## src/rtl/fifo_tx_pkg.sv

```systemverilog
// Shared types and line levels for the FIFO-fed serial transmitter.
package fifo_tx_pkg;

  typedef enum logic [2:0] {
    ST_IDLE  = 3'd0,
    ST_FETCH = 3'd1,
    ST_LOAD  = 3'd2,
    ST_START = 3'd3,
    ST_DATA  = 3'd4,
    ST_STOP  = 3'd5
  } tx_state_t;

  localparam logic START_BIT = 1'b0;
  localparam logic STOP_BIT  = 1'b1;

endpackage

```

## src/rtl/tx_baud_gen.sv

```systemverilog
// Bit-period timer: counts 0..CLKS_PER_BIT-1 and ticks on the last count of each bit.
module tx_baud_gen #(
  parameter int CLKS_PER_BIT = 4
) (
  input  logic clock,
  input  logic reset,
  input  logic clear,
  output logic bit_tick
);

  localparam int CNT_W = (CLKS_PER_BIT > 1) ? $clog2(CLKS_PER_BIT) : 1;
  localparam logic [CNT_W-1:0] LAST_COUNT = CNT_W'(CLKS_PER_BIT - 1);

  logic [CNT_W-1:0] count_reg;
  logic [CNT_W-1:0] count_next;

  always_comb begin
    count_next = count_reg + 1'b1;
    if (clear || bit_tick) begin
      count_next = '0;
    end
  end

  always_ff @(posedge clock or negedge reset) begin
    if (!reset) begin
      count_reg <= '0;
    end else begin
      count_reg <= count_next;
    end
  end

  assign bit_tick = !clear && (count_reg == LAST_COUNT);

endmodule

```

## src/rtl/fifo_tx_serializer.sv

```systemverilog
// Pulls words from an upstream FIFO and sends each as a start/data/stop serial frame, LSB first.
module fifo_tx_serializer
  import fifo_tx_pkg::*;
#(
  parameter int DATA_WIDTH   = 8,
  parameter int CLKS_PER_BIT = 4
) (
  input  logic                  clock,
  input  logic                  reset,
  input  logic                  enable,
  input  logic                  fifo_empty,
  input  logic [DATA_WIDTH-1:0] fifo_data,
  output logic                  fifo_read,
  output logic                  tx,
  output logic                  busy,
  output logic                  frame_done
);

  localparam int BIT_CNT_W = $clog2(DATA_WIDTH + 1);
  localparam logic [BIT_CNT_W-1:0] LAST_BIT = BIT_CNT_W'(DATA_WIDTH - 1);

  tx_state_t             state_reg;
  tx_state_t             state_next;
  logic [DATA_WIDTH-1:0] shift_reg;
  logic [DATA_WIDTH-1:0] shift_next;
  logic [BIT_CNT_W-1:0]  bit_cnt_reg;
  logic [BIT_CNT_W-1:0]  bit_cnt_next;
  logic                  baud_clear;
  logic                  bit_tick;
  logic                  start_ok;

  assign start_ok = enable && !fifo_empty;

  // Hold the bit timer at zero until the start bit begins so every bit is a full period.
  assign baud_clear = (state_reg == ST_IDLE) || (state_reg == ST_FETCH) ||
                      (state_reg == ST_LOAD);

  tx_baud_gen #(
    .CLKS_PER_BIT(CLKS_PER_BIT)
  ) u_baud_gen (
    .clock   (clock),
    .reset   (reset),
    .clear   (baud_clear),
    .bit_tick(bit_tick)
  );

  always_comb begin
    state_next   = state_reg;
    shift_next   = shift_reg;
    bit_cnt_next = bit_cnt_reg;
    case (state_reg)
      ST_IDLE: begin
        if (start_ok) begin
          state_next = ST_FETCH;
        end
      end
      ST_FETCH: begin
        state_next = ST_LOAD;
      end
      ST_LOAD: begin
        shift_next   = fifo_data;
        bit_cnt_next = '0;
        state_next   = ST_START;
      end
      ST_START: begin
        if (bit_tick) begin
          state_next = ST_DATA;
        end
      end
      ST_DATA: begin
        if (bit_tick) begin
          shift_next   = shift_reg >> 1;
          bit_cnt_next = bit_cnt_reg + 1'b1;
          if (bit_cnt_reg == LAST_BIT) begin
            state_next = ST_STOP;
          end
        end
      end
      ST_STOP: begin
        if (bit_tick) begin
          state_next = start_ok ? ST_FETCH : ST_IDLE;
        end
      end
      default: begin
        state_next = ST_IDLE;
      end
    endcase
  end

  always_ff @(posedge clock or negedge reset) begin
    if (!reset) begin
      state_reg   <= ST_IDLE;
      shift_reg   <= '0;
      bit_cnt_reg <= '0;
    end else begin
      state_reg   <= state_next;
      shift_reg   <= shift_next;
      bit_cnt_reg <= bit_cnt_next;
    end
  end

  // Outputs decode registered state only, so reset drives tx high without waiting for a clock.
  always_comb begin
    case (state_reg)
      ST_START: tx = START_BIT;
      ST_DATA:  tx = shift_reg[0];
      default:  tx = STOP_BIT;
    endcase
  end

  assign fifo_read  = (state_reg == ST_FETCH);
  assign busy       = (state_reg != ST_IDLE);
  assign frame_done = (state_reg == ST_STOP) && bit_tick;

endmodule

```

## config.mk

```make
export PLATFORM = ihp-sg13g2
export DESIGN_NAME = fifo_tx_serializer
export DESIGN_NICKNAME = d
export VERILOG_FILES = /design/src/rtl/fifo_tx_pkg.sv /design/src/rtl/tx_baud_gen.sv /design/src/rtl/fifo_tx_serializer.sv
export SDC_FILE = /design/constraint.sdc
export NUM_CORES = 1
export LEC_CHECK = 0
export BUFFER_PORTS_ARGS = -buffer_cell sg13g2_buf_4
export CELL_PAD_IN_SITES_DETAIL_PLACEMENT = 1
export CELL_PAD_IN_SITES_GLOBAL_PLACEMENT = 2
export CORE_MARGIN = 25
export CORE_UTILIZATION = 35
export CTS_CLUSTER_SIZE = 4
export DETAILED_ROUTE_END_ITERATION = 10
export GPL_TIMING_DRIVEN = 0
export PLACE_DENSITY = 0.77
export SLEW_MARGIN = 40
export SYNTH_ARGS = -nofsm -noshare
export SYNTH_HDL_FRONTEND = slang
export SYNTH_SLANG_ARGS = --single-unit
```

## constraint.sdc

```tcl
create_clock -name clock -period 1.8 [get_ports clock]
set_clock_uncertainty 0.1 [all_clocks]
set_input_delay 0.18 -clock clock [delete_from_list [all_inputs] [get_ports clock]]
set_output_delay 0.18 -clock clock [all_outputs]
set_load 0.005 [all_outputs]
```

=== Word-level counts from Yosys, hierarchy flattened ===
Cells that the tools add are included.

* Add/subtract/negate cells: 2
* Equality and inequality tests: 12
* Muxes and demuxes: 13
* Reduce and logical (&&, ||, !) cells: 13

{| class="wikitable"
|+ Operators by type and width
! cell !! count
|-
| 3-bit case mux with 6 select lines || 1
|-
| 8-bit case mux with 2 select lines || 1
|-
| 3-bit two-way mux || 5
|-
| 2-bit inequality test, second input constant || 5
|-
| 8-bit two-way mux || 1
|-
| 4-bit case mux with 2 select lines || 1
|-
| 3-bit by 2-bit == test with 1-bit output, second input constant || 2
|-
| 3-bit == test, second input constant || 2
|-
| 5-bit AND reduction || 1
|-
| 4-bit by 1-bit adder with 4-bit output, second input constant || 1
|-
| 4-bit by 3-bit == test with 1-bit output, second input constant || 1
|-
| 4-bit two-way mux || 1
|-
| 3-bit by 1-bit == test with 1-bit output, second input constant || 1
|-
| 1-bit logical AND || 3
|-
| 3-bit logical NOT || 1
|-
| 1-bit logical OR || 3
|-
| 3-bit nonzero test || 1
|-
| 2-bit by 1-bit adder with 2-bit output, second input constant || 1
|-
| 2-bit == test, second input constant || 1
|-
| 1-bit logical NOT || 2
|-
| 2-bit two-way mux || 1
|-
| 1-bit case mux with 2 select lines || 1
|-
| 2-bit AND reduction || 1
|-
| 2-bit nonzero test || 1
|-
| 1-bit two-way mux || 1
|}

* Register bits after elaboration: 17
* Bits of input ports: 12
* Output and inout port bits: 4
* Word-level logic and storage cells: 44

=== Longest topological paths before layout ===
Gate-level depths: netlist (run 1).

* Depth in word-level cells: 7
* Depth in mapped cells: 6
* Depth with buffers taken out: 4

=== Hierarchy ===
From an unflattened synthesis (run 1), not the netlist that was laid out.

* Cells, all modules: 94
* Area total of the unflattened synthesis: 1662.0 µm²

{| class="wikitable"
|+ Modules (own cells, without submodules)
! module !! instances !! cells each !! area each (µm²) !! sequential area each (µm²)
|-
| fifo_tx_serializer || 1 || 87 || 1520.4 || 734.8
|-
| tx_baud_gen || 1 || 7 || 141.5 || 98.0
|}

=== Worst setup path before layout (run 1) ===
Ideal clock, no wire load.

* Path type: register to register
* Start: reg state_reg[1]
* End: reg shift_reg[0]
* Library setup time: 122 ps
* Arrival time: 830 ps
* Required time: 1578 ps
* Path slack: 748 ps
* Stages on the path, launching flop included: 6
* Buffers on the path: 1
* Clock period less this slack: 1052 ps
* Path through: dfrbpq_1 -> buf_8 -> nand2b_2 -> nor2_2 -> mux2_1 -> mux2_1

* Word-level cells in the longest chain between the ends: 7
* Elaborated cells on any way between the ends: 12
* Classes of those cells: eq/ne: 4; mux: 1; reduce/logical: 7

{| class="wikitable"
|+ Ends and longest elaborated chain
! element !! RTL line !! source
|-
| from (decl) || fifo_tx_serializer.sv:22 || <nowiki>tx_state_t state_reg;</nowiki>
|-
| from (signal assigned) || fifo_tx_serializer.sv:96 || <nowiki>state_reg <= state_next;</nowiki>
|-
| 3-bit by 1-bit == test with 1-bit output or 3-bit logical NOT (tied branches) || fifo_tx_serializer.sv:35 || <nowiki>assign baud_clear = (state_reg == ST_IDLE) || (state_reg == ST_FETCH) ||</nowiki>
|-
| 1-bit logical OR (2 in a row) || fifo_tx_serializer.sv:35 ||
|-
| 1-bit logical NOT || tx_baud_gen.sv:32 || <nowiki>assign bit_tick = !clear && (count_reg == LAST_COUNT);</nowiki>
|-
| 1-bit logical AND || tx_baud_gen.sv:32 ||
|-
| 2-bit inequality test (no line) || - ||
|-
| 2-bit AND reduction (no line) || - ||
|-
| to (signal assigned) || fifo_tx_serializer.sv:97 || <nowiki>shift_reg <= shift_next;</nowiki>
|-
| to (decl) || fifo_tx_serializer.sv:24 || <nowiki>logic [DATA_WIDTH-1:0] shift_reg;</nowiki>
|}

Several ways; a longest one is shown, not always the timed one.
A chain may end at the register's enable or synchronous reset.

=== Final worst setup path (run 1) ===
* Start: reg state_reg[1]
* End: out tx

* Word-level cells in the longest chain between the ends: 2
* Elaborated cells on any way between the ends: 3
* Classes of those cells: eq/ne: 2; mux: 1

{| class="wikitable"
|+ Ends and longest elaborated chain
! element !! RTL line !! source
|-
| 3-bit == test or 3-bit by 2-bit == test with 1-bit output (tied branches) || fifo_tx_serializer.sv:104 || <nowiki>case (state_reg)</nowiki>
|-
| 1-bit case mux with 2 select lines (*) || fifo_tx_serializer.sv:104 ||
|-
| to (decl) || fifo_tx_serializer.sv:14 || <nowiki>output logic tx,</nowiki>
|}

Mark *: on every way between the ends. The rest lies on a longest branch, timed or not.

==> reports/results.ini, run 1 <==
[timing]
worst_slew_pin_slew_ns = 0.251
fin_crit_ns = 1.58
maxSlewHeadroom = 0.900
hold_violations = 0
setup_tns_ns = 0
fanout_violations = 0
whs_ns = 0.0632
rsz0062_at_grt = no
fmax_mhz = 632
worst_slack_ns = 0.216
fin_crit_sh = 0.880
slew_violations = 0
finalSetupViolations = 0

[route]
drt-total-wl_mm = 3.34
drtAntennaViolNets = 0
wl_metal3_mm = 1.31
routedWlPerCell_um = 26.9
vias_per_cell = 6.12
dr_wl_metal4_um = 54
drtPass1Iterations = 4
drc_errors = 0
first_iter_violations = 106
metal2Wirelength_mm = 1.97
vias = 759

[power_and_ir_drop]
power.leakage_nw = 150
vdd.ir_drop.worst_uv = 2130
power_density_mw_per_mm2 = 639

[logic_synthesis]
yosysTopAreaCellShare = 0.498
syn_area_per_cell_um2 = 17.8
yosys-top-cells-area = dfrbpq_1 50%, mux2_1 16%, nor2_1 3.9%
synthFlopType = dfrbpq_1
synth_commonest_cells = 17 x dfrbpq_1, 15 x mux2_1, 9 x nor2_1
ys_types = 24
yosysTopAreaCell = dfrbpq_1
syn_inst = 94
synth_nets = 106
yosys_warnings = 1
ys_ff_latch = 17
ys_seq_area_frac = 0.498
synthMostInstantiatedCell = dfrbpq_1
synth_area_mm2 = 0.00167

[global_routing]
antenna_found_initial = 0
grt_start_max_net_pins = 9
overflow = 0
grt_pass1_vias = 802
grt_use_total = 0.0359
grt_first_pass_wirelength_mm = 5.46

[setup_path]
crit_path_max_fanout = 8
cp.arrival_ns = 1.30
cp-end-kind = primary output
crit_family = buffers and inverters
path_class = reg2out
r2r_slack_ns = 0.38
cp-start-kind = flip-flop
crit_chain = buf_8, buf_1, nand2b_2, nor2_2, buf_1, a22oi_1, buf_4
cpMaxStageDelayCell = buf_1
rr_endpoint = shift_reg[4]$_DFFE_PN0P_
cpPeakStageDelay_ns = 0.22
worst_path_most_repeated_cell = buf_1
required_ns = 1.52
rr_startpoint = state_reg[1]$_DFFE_PN0P_
worstPathBufferInverterCount = 4
r2r_cells = 7

[floorplanning]
io-pin-count = 16
initial_utilization = 0.379
rows = 17
dieArea_mm2 = 0.0142
die_y_um = 119
die_w_um = 119
core_area_mm2 = 0.00441
nWellTaps = 0

[clock_tree]
holdBufCountCts = 0
cts_tree = built
cts.sinks = 17
cts_resized = 0
root_buffer = buf_2
insertion_delay_ns = 0.19
cts_setup_buffers = 0
clk_pin_slew_ns = 0.06
numCtsBuffers = 5
ctsHtreeMaxLevel = 2
clk_path_buf_depth = 2

[cells_and_area]
drive_gt1_frac = 0.202
largest_reg_flops = 8
final_net_count = 135
diodes = 0
utilization = 0.454
fin_cells = 124
area.growth.synth_to_final_pct = 19.8

[placement]
dp_hpwl_mm = 2.50
io_buffers = 15
dp.cells = 116
place_congestion = 0.488
pre_cts_ws_ns = 0.418

[job]
max-cap-violations = 0

[min_path]
min_path_type = in2async

[outcome]
status = complete, no violations

==> report_power, final <==
| group | internal [W] | total (W) | switching (W) |
|---|---|---|---|
| sequential | 0.000694 | 0.000740 | 0.0000462 |
| combinational | 0.000212 | 0.000386 | 0.000174 |
| clock | 0.0000603 | 0.000154 | 0.0000933 |
| total | 0.000965 | 0.00128 | 0.000314 |
==> cell type report <==
class / instances / area [µm²]
clock inverters: 3 / 16.3
fillers: 310 / 2410
clock buffers: 5 / 45.4
repair buffers: 22 / 269
multi-input cells: 69 / 760
plain buffers: 5 / 61.7
flip-flops and latches: 17 / 833
inverters: 3 / 16.3
==> layout by cell type (no fill, tap or decap) <==
cell type,netlist,layout
dfrbpq_1,17,17
buf_4,1,16
mux2_1,15,15
buf_1,2,9
nor2_1,9,9
nand2_1,7,7
o21ai_1,7,7
buf_2,1,6
inv_1,3,6
and2_1,5,5
nand3_1,5,5
nor2b_1,4,4
a21oi_1,4,4
a22oi_1,2,2
nand2b_1,2,2
a21o_1,2,2
buf_8,1,1
xnor2_1,1,1
nand2b_2,1,1
nor2_2,1,1
or2_1,1,1
nand4_1,1,1
nor3_1,1,1
nor4_1,1,1
==> metrics by stage <==
stage	total power (W)	instance area, µm²
2_1_floorplan	0.00100	1670
4_1_cts	0.00129	2000
3_5_place_dp	0.00113	1940
3_3_place_gp	0.00111	1890
5_1_grt	0.00136	2000
6_report	0.00128	2000
==> metal layers <==
| layer | GRT usage | vias to the layer above | part of all wire |
|---|---|---|---|
| Metal1 | - | 393 | - |
| Metal2 | 0.101 | 356 | 0.59 |
| Metal3 | 0.0488 | 10 | 0.39 |
| Metal4 | 0 | 0 | 0.016 |
| Metal5 | 0 | - | 0 |
==> worst max path at each step <==
stage / startpoint / endpoint / slack [ns] / cells past startpoint
floorplan: state_reg[1]$_DFFE_PN0P_ / shift_reg[0]$_DFFE_PN0P_ / 0.75 / 5
global placement: state_reg[1]$_DFFE_PN0P_ / shift_reg[6]$_DFFE_PN0P_ / 0.64 / 5
detailed placement: state_reg[1]$_DFFE_PN0P_ / shift_reg[2]$_DFFE_PN0P_ / 0.42 / 7
CTS: state_reg[1]$_DFFE_PN0P_ / tx / 0.21 / 7
global route: state_reg[1]$_DFFE_PN0P_ / tx / 0.11 / 7
finish: state_reg[1]$_DFFE_PN0P_ / tx / 0.22 / 7
==> cells by family (layout without fill, tap and decap cells) <==
group,count (synthesis),after routing,share of synthesized area
compound gates,15,15,0.0879
xor+xnor,1,1,0.00869
buf+inv,8,38,0.0467
flops,17,17,0.498
mux,15,15,0.163
simple gates,38,38,0.195
(Power assumes the default switching activity.)
==> run 2, diff against run 1 <==
--- a/config.mk
+++ b/config.mk
@@ -6,4 +6,5 @@
 export NUM_CORES = 1
 export LEC_CHECK = 0
+export ABC_AREA = 1
 export BUFFER_PORTS_ARGS = -buffer_cell sg13g2_buf_4
 export CELL_PAD_IN_SITES_DETAIL_PLACEMENT = 1
@@ -14,5 +15,5 @@
 export DETAILED_ROUTE_END_ITERATION = 10
 export GPL_TIMING_DRIVEN = 0
-export PLACE_DENSITY = 0.77
+export PLACE_DENSITY = 0.81
 export SLEW_MARGIN = 40
 export SYNTH_ARGS = -nofsm -noshare
--- a/constraint.sdc
+++ b/constraint.sdc
@@ -3,3 +3,3 @@
 set_input_delay 0.18 -clock clock [delete_from_list [all_inputs] [get_ports clock]]
 set_output_delay 0.18 -clock clock [all_outputs]
-set_load 0.005 [all_outputs]
+set_load 0.1 [all_outputs]
==> run 2 against run 1 <==
Effect of this change:
- highest routed layer unchanged
- setup slack worse by 0.030 ns
- utilization shrank 0.26 points
- via count up 5.7%
- critical endpoint unchanged
- total power grew 22%
- hold slack got worse by 0.0052 ns
==> reports/results.ini, run 2 <==
[timing]
fmax_mhz = 620
fanout_violations = 0
fin_crit_ns = 1.61
hold_violations = 0
slew_violations = 0
worst_slack_ns = 0.187
worst_slew_pin_slew_ns = 0.242
setup_tns_ns = 0
fin_crit_sh = 0.896
maxSlewHeadroom = 0.903
whs_ns = 0.0580
rsz0062_at_grt = no
finalSetupViolations = 0

[clock_tree]
holdBufCountCts = 0
insertion_delay_ns = 0.19
numCtsBuffers = 5
cts_tree = built
cts_resized = 0
clk_path_buf_depth = 2
ctsHtreeMaxLevel = 2
clk_pin_slew_ns = 0.06
cts_setup_buffers = 0
root_buffer = buf_2
cts.sinks = 17

[setup_path]
rr_startpoint = state_reg[2]$_DFFE_PN0P_
cp-end-kind = primary output
crit_chain = nor2_2, nand2_2, buf_2, buf_1, o21ai_1, buf_4
required_ns = 1.52
cpPeakStageDelay_ns = 0.26
cp-start-kind = flip-flop
crit_path_max_fanout = 8
cpMaxStageDelayCell = dfrbpq_1
cp.arrival_ns = 1.33
critical_path.startpoint = state_reg[1]$_DFFE_PN0P_
path_class = reg2out

[cells_and_area]
final_common_cell = nand2_1
most-common-layout-cells = 23 x nand2_1, 17 x dfrbpq_1, 15 x inv_1, 15 x nor2_1, 15 x buf_4
diodes = 0
regArea_um2 = 833
area.growth.synth_to_final_pct = 19.0
multi_input_area_um2 = 706
drive_gt1_frac = 0.182
final_net_count = 154
final_area_mm2 = 0.00198
fillerInstances = 321
largest_reg_flops = 8

[outcome]
status = complete, no violations

[global_routing]
grt_pass1_vias = 869
grt_use_total = 0.0343
grt_first_pass_wirelength_mm = 5.24
antenna_found_initial = 0
overflow = 0
grt_start_max_net_pins = 9

[floorplanning]
io-pin-count = 16
die_y_um = 119
rows = 17
core_area_mm2 = 0.00438
initial_utilization = 0.379
nWellTaps = 0
die_w_um = 119
dieArea_mm2 = 0.0141

[job]
max-cap-violations = 0

[logic_synthesis]
synthFlopType = dfrbpq_1
syn_area_per_cell_um2 = 14.4
yosysTopAreaCell = dfrbpq_1
synth_commonest_cells = 23 x nand2_1, 17 x dfrbpq_1, 15 x nor2_1
synth_nets = 127
yosys-top-cells-area = dfrbpq_1 50%, nand2_1 10%, nor2_1 6.6%
syn_inst = 115
synthMostInstantiatedCell = nand2_1
yosysTopAreaCellShare = 0.502
yosys_warnings = 1
ys_types = 19
ys_ff_latch = 17
synth_area_mm2 = 0.00166
ys_seq_area_frac = 0.502

[power_and_ir_drop]
clockPowerShare = 0.096
power.internal_w = 0.00100
power.leakage_nw = 146
finalPower_w = 0.00157
p_sw_frac = 0.360
vdd.ir_drop.worst_uv = 10500
power_density_mw_per_mm2 = 793
p_switching_w = 0.000563
seqPwrFrac = 0.500
comb_power_share = 0.404

[route]
drt-total-wl_mm = 3.22
drc_errors = 0
first_iter_violations = 20
drtPass1Iterations = 3
drtAntennaViolNets = 0
vias_per_cell = 5.61
vias = 802
routedWlPerCell_um = 22.5

[placement]
place_area_mm2 = 0.00191
place_congestion = 0.490
dp_hpwl_mm = 2.48
io_buffers = 15
pre_cts_ws_ns = 0.373

[min_path]
hp-start = fifo_data[7]
min_path_type = in2reg

run 2: routing by layer:
layer   global-route usage  routed length [µm]  vias to the layer above
Metal1                   -                   -                      436
Metal3              0.0589                1490                        4
Metal5                   0                   0                        -
Metal2              0.0808                1700                      362
Metal4                   0                  32                        0
run 2: power groups by stage:
stage               Clock, W  Combinational [W]  Sequential, W
floorplan                  0           0.000472       0.000775
global placement           0           0.000611       0.000792
detailed placement         0           0.000639       0.000794
CTS                 0.000156           0.000643       0.000786
global route        0.000172           0.000709       0.000796
finish              0.000151           0.000633       0.000783
run 2: kinds of logic (layout without fill, tap and decap cells):
family,after synthesis,count (layout),synth area share
AO/OA/AOI/OAI,24,24,0.135
XOR/XNOR,1,1,0.00874
buffers and inverters,15,43,0.0732
flip-flops,17,17,0.502
AND/OR/NAND/NOR,58,58,0.281
run 2: worst max-delay path: cells and delay by family, from the launching register on:
family / cells / cell delay (ns)
and+or+nand+nor: 2 / 0.30
AOI/OAI and AO/OA: 1 / 0.12
buffers and inverters: 3 / 0.47
DFF: 1 / 0.26
run 2: final cells by class:
| type | instances | area share |
|---|---|---|
| buffer | 3 | 0.0285 |
| inverter | 12 | 0.0331 |
| sequential | 17 | 0.421 |
| clock inverter | 3 | 0.00826 |
| clock buffer | 5 | 0.0230 |
| timing repair buffer | 20 | 0.129 |
| multi-input combinational | 83 | 0.357 |
run 2: worst paths after layout:
check,depth (start not counted),to,slack [ns]
max,6,tx,0.19
min,3,shift_reg[7]$_DFFE_PN0P_,0.06
max reg2reg,8,shift_reg[6]$_DFFE_PN0P_,0.40
min reg2reg,1,u_baud_gen.count_reg[0]$_DFF_PN0_,0.19
max in group asynchronous,2,state_reg[0]$_DFFE_PN0P_,1.23
min in group asynchronous,1,u_baud_gen.count_reg[1]$_DFF_PN0_,0.07
run 2: stage by stage:
stage	util	std cells
after floorplan	-	115
after global placement	0.429	130
after detailed placement	0.437	135
after CTS	0.451	143
after global routing	0.451	143
final	0.451	143
==> run 3, diff against run 2 <==
Settings changed: CELL_PAD_IN_SITES_DETAIL_PLACEMENT 1 to unset, CELL_PAD_IN_SITES_GLOBAL_PLACEMENT 2 to unset, PLACE_DENSITY 0.81 to 0.56.
==> run 3 against run 2 <==
Effect of this change:
- critical path depth did not move
- total power fell by 0.95%
- clock power decreased by 3%
- setup slack worse by 0.015 ns
- register-to-register slack is essentially flat
- first-iteration DRC count rose to 4.2 times the previous value
- wire length fell by 6.8%
- global-route usage is 0.15 points lower
- largest power group unchanged
==> reports/results.ini, run 3 (synthesized netlist as in run 2, its figures left out) <==
[setup_path]
cp.arrival_ns = 1.35
crit_path_max_fanout = 8
cp-end-kind = primary output
cp-start-kind = flip-flop
required_ns = 1.52
r2r_slack_ns = 0.40
path_class = reg2out
rr_startpoint = state_reg[2]$_DFFE_PN0P_
critical_path.startpoint = state_reg[1]$_DFFE_PN0P_

[power_and_ir_drop]
power.leakage_nw = 158
vdd.ir_drop.worst_uv = 7640
power_density_mw_per_mm2 = 785
finalPower_w = 0.00155

[floorplanning]
core_area_mm2 = 0.00438
dieArea_mm2 = 0.0141
rows = 17
initial_utilization = 0.379
die_w_um = 119
die_y_um = 119
io-pin-count = 16
nWellTaps = 0

[cells_and_area]
largest_reg_flops = 8
fillerInstances = 280
diodes = 0
final_net_count = 154
final_common_cell = nand2_1
area.growth.synth_to_final_pct = 19.0
drive_gt1_frac = 0.182
most-common-layout-cells = 23 x nand2_1, 17 x dfrbpq_1, 15 x inv_1, 15 x nor2_1, 15 x buf_4

[clock_tree]
clk_pin_slew_ns = 0.06
cts_setup_buffers = 0
ctsHtreeMaxLevel = 2
clk_path_buf_depth = 2
numCtsBuffers = 5
cts_tree = built
cts.sinks = 17
cts_resized = 0
insertion_delay_ns = 0.19
holdBufCountCts = 0
root_buffer = buf_2

[timing]
rsz0062_at_grt = no
hold_violations = 0
slew_violations = 0
finalSetupViolations = 0
worst_slew_pin_slew_ns = 0.230
fin_crit_sh = 0.905
fin_crit_ns = 1.63
fanout_violations = 0
maxSlewHeadroom = 0.908
fmax_mhz = 614
worst_slack_ns = 0.172
setup_tns_ns = 0

[route]
drc_errors = 0
drt-total-wl_mm = 3.00
drtAntennaViolNets = 0
first_iter_violations = 83
vias = 783
metal2Wirelength_mm = 1.47
drtPass1Iterations = 4
dr_wl_metal4_um = 46
vias_per_cell = 5.48
wl_metal3_mm = 1.48
routedWlPerCell_um = 20.9

[min_path]
min_path_type = in2reg
hp-start = fifo_data[7]

[placement]
io_buffers = 15
place_congestion = 0.487
pre_cts_ws_ns = 0.373
dp_hpwl_mm = 2.35

[global_routing]
grt_use_total = 0.0328
grt_start_max_net_pins = 9
grt_first_pass_wirelength_mm = 4.94
grt_pass1_vias = 816
overflow = 0
antenna_found_initial = 0

[job]
max-cap-violations = 0

[outcome]
status = complete, no violations

-- run 3: cell counts in the layout (fill, tap and decap cells not counted) --
Identical to the previous run, type by type.
-- run 3: final timing paths --
check	cells past startpoint	endpoint
max	6	tx
min	3	shift_reg[7]$_DFFE_PN0P_
max reg2reg	8	shift_reg[6]$_DFFE_PN0P_
min reg2reg	2	bit_cnt_reg[1]$_DFFE_PN0P_
max in group asynchronous	2	bit_cnt_reg[3]$_DFFE_PN0P_
min in group asynchronous	1	state_reg[2]$_DFFE_PN0P_
-- run 3: through the flow --
stage | utilization | area, µm² | hold WS [ns] | std cells
after global routing | 0.451 | 1980 | 0.0382 | 143
after global placement | 0.429 | 1880 | 0.178 | 130
after floorplan | - | 1660 | 0.158 | 115
after CTS | 0.451 | 1980 | 0.0477 | 143
final | 0.451 | 1980 | 0.0579 | 143
after detailed placement | 0.437 | 1910 | 0.183 | 135
-- run 3: per-layer routing --
metal,GRT usage,part of all wire,up-vias
Metal5,0,0,-
Metal4,0,0.015,0
Metal3,0.0587,0.49,10
Metal2,0.0741,0.49,333
Metal1,-,-,440
-- run 3: worst max-delay path, stage by stage, from the launching register on --
cell and delay [ns]:
dfrbpq_1 0.25, nor2_2 0.13, nand2_2 0.16, buf_2 0.13, buf_1 0.16, o21ai_1 0.13, buf_4 0.20
-- run 3: layout make-up --
class                      count  area, µm²  area share
buffer                         3       56.2      0.0285
timing repair buffer          20        254       0.129
multi-input combinational     83        706       0.357
clock buffer                   5       45.4      0.0230
inverter                      12       65.3      0.0331
clock inverter                 3       16.3     0.00826
sequential                    17        833       0.421
-- run 3: power breakdown --
part	total [W]	internal, W	switching (W)
logic	0.000620	0.000225	0.000395
registers	0.000784	0.000717	0.0000668
clock network	0.000147	0.0000601	0.0000872
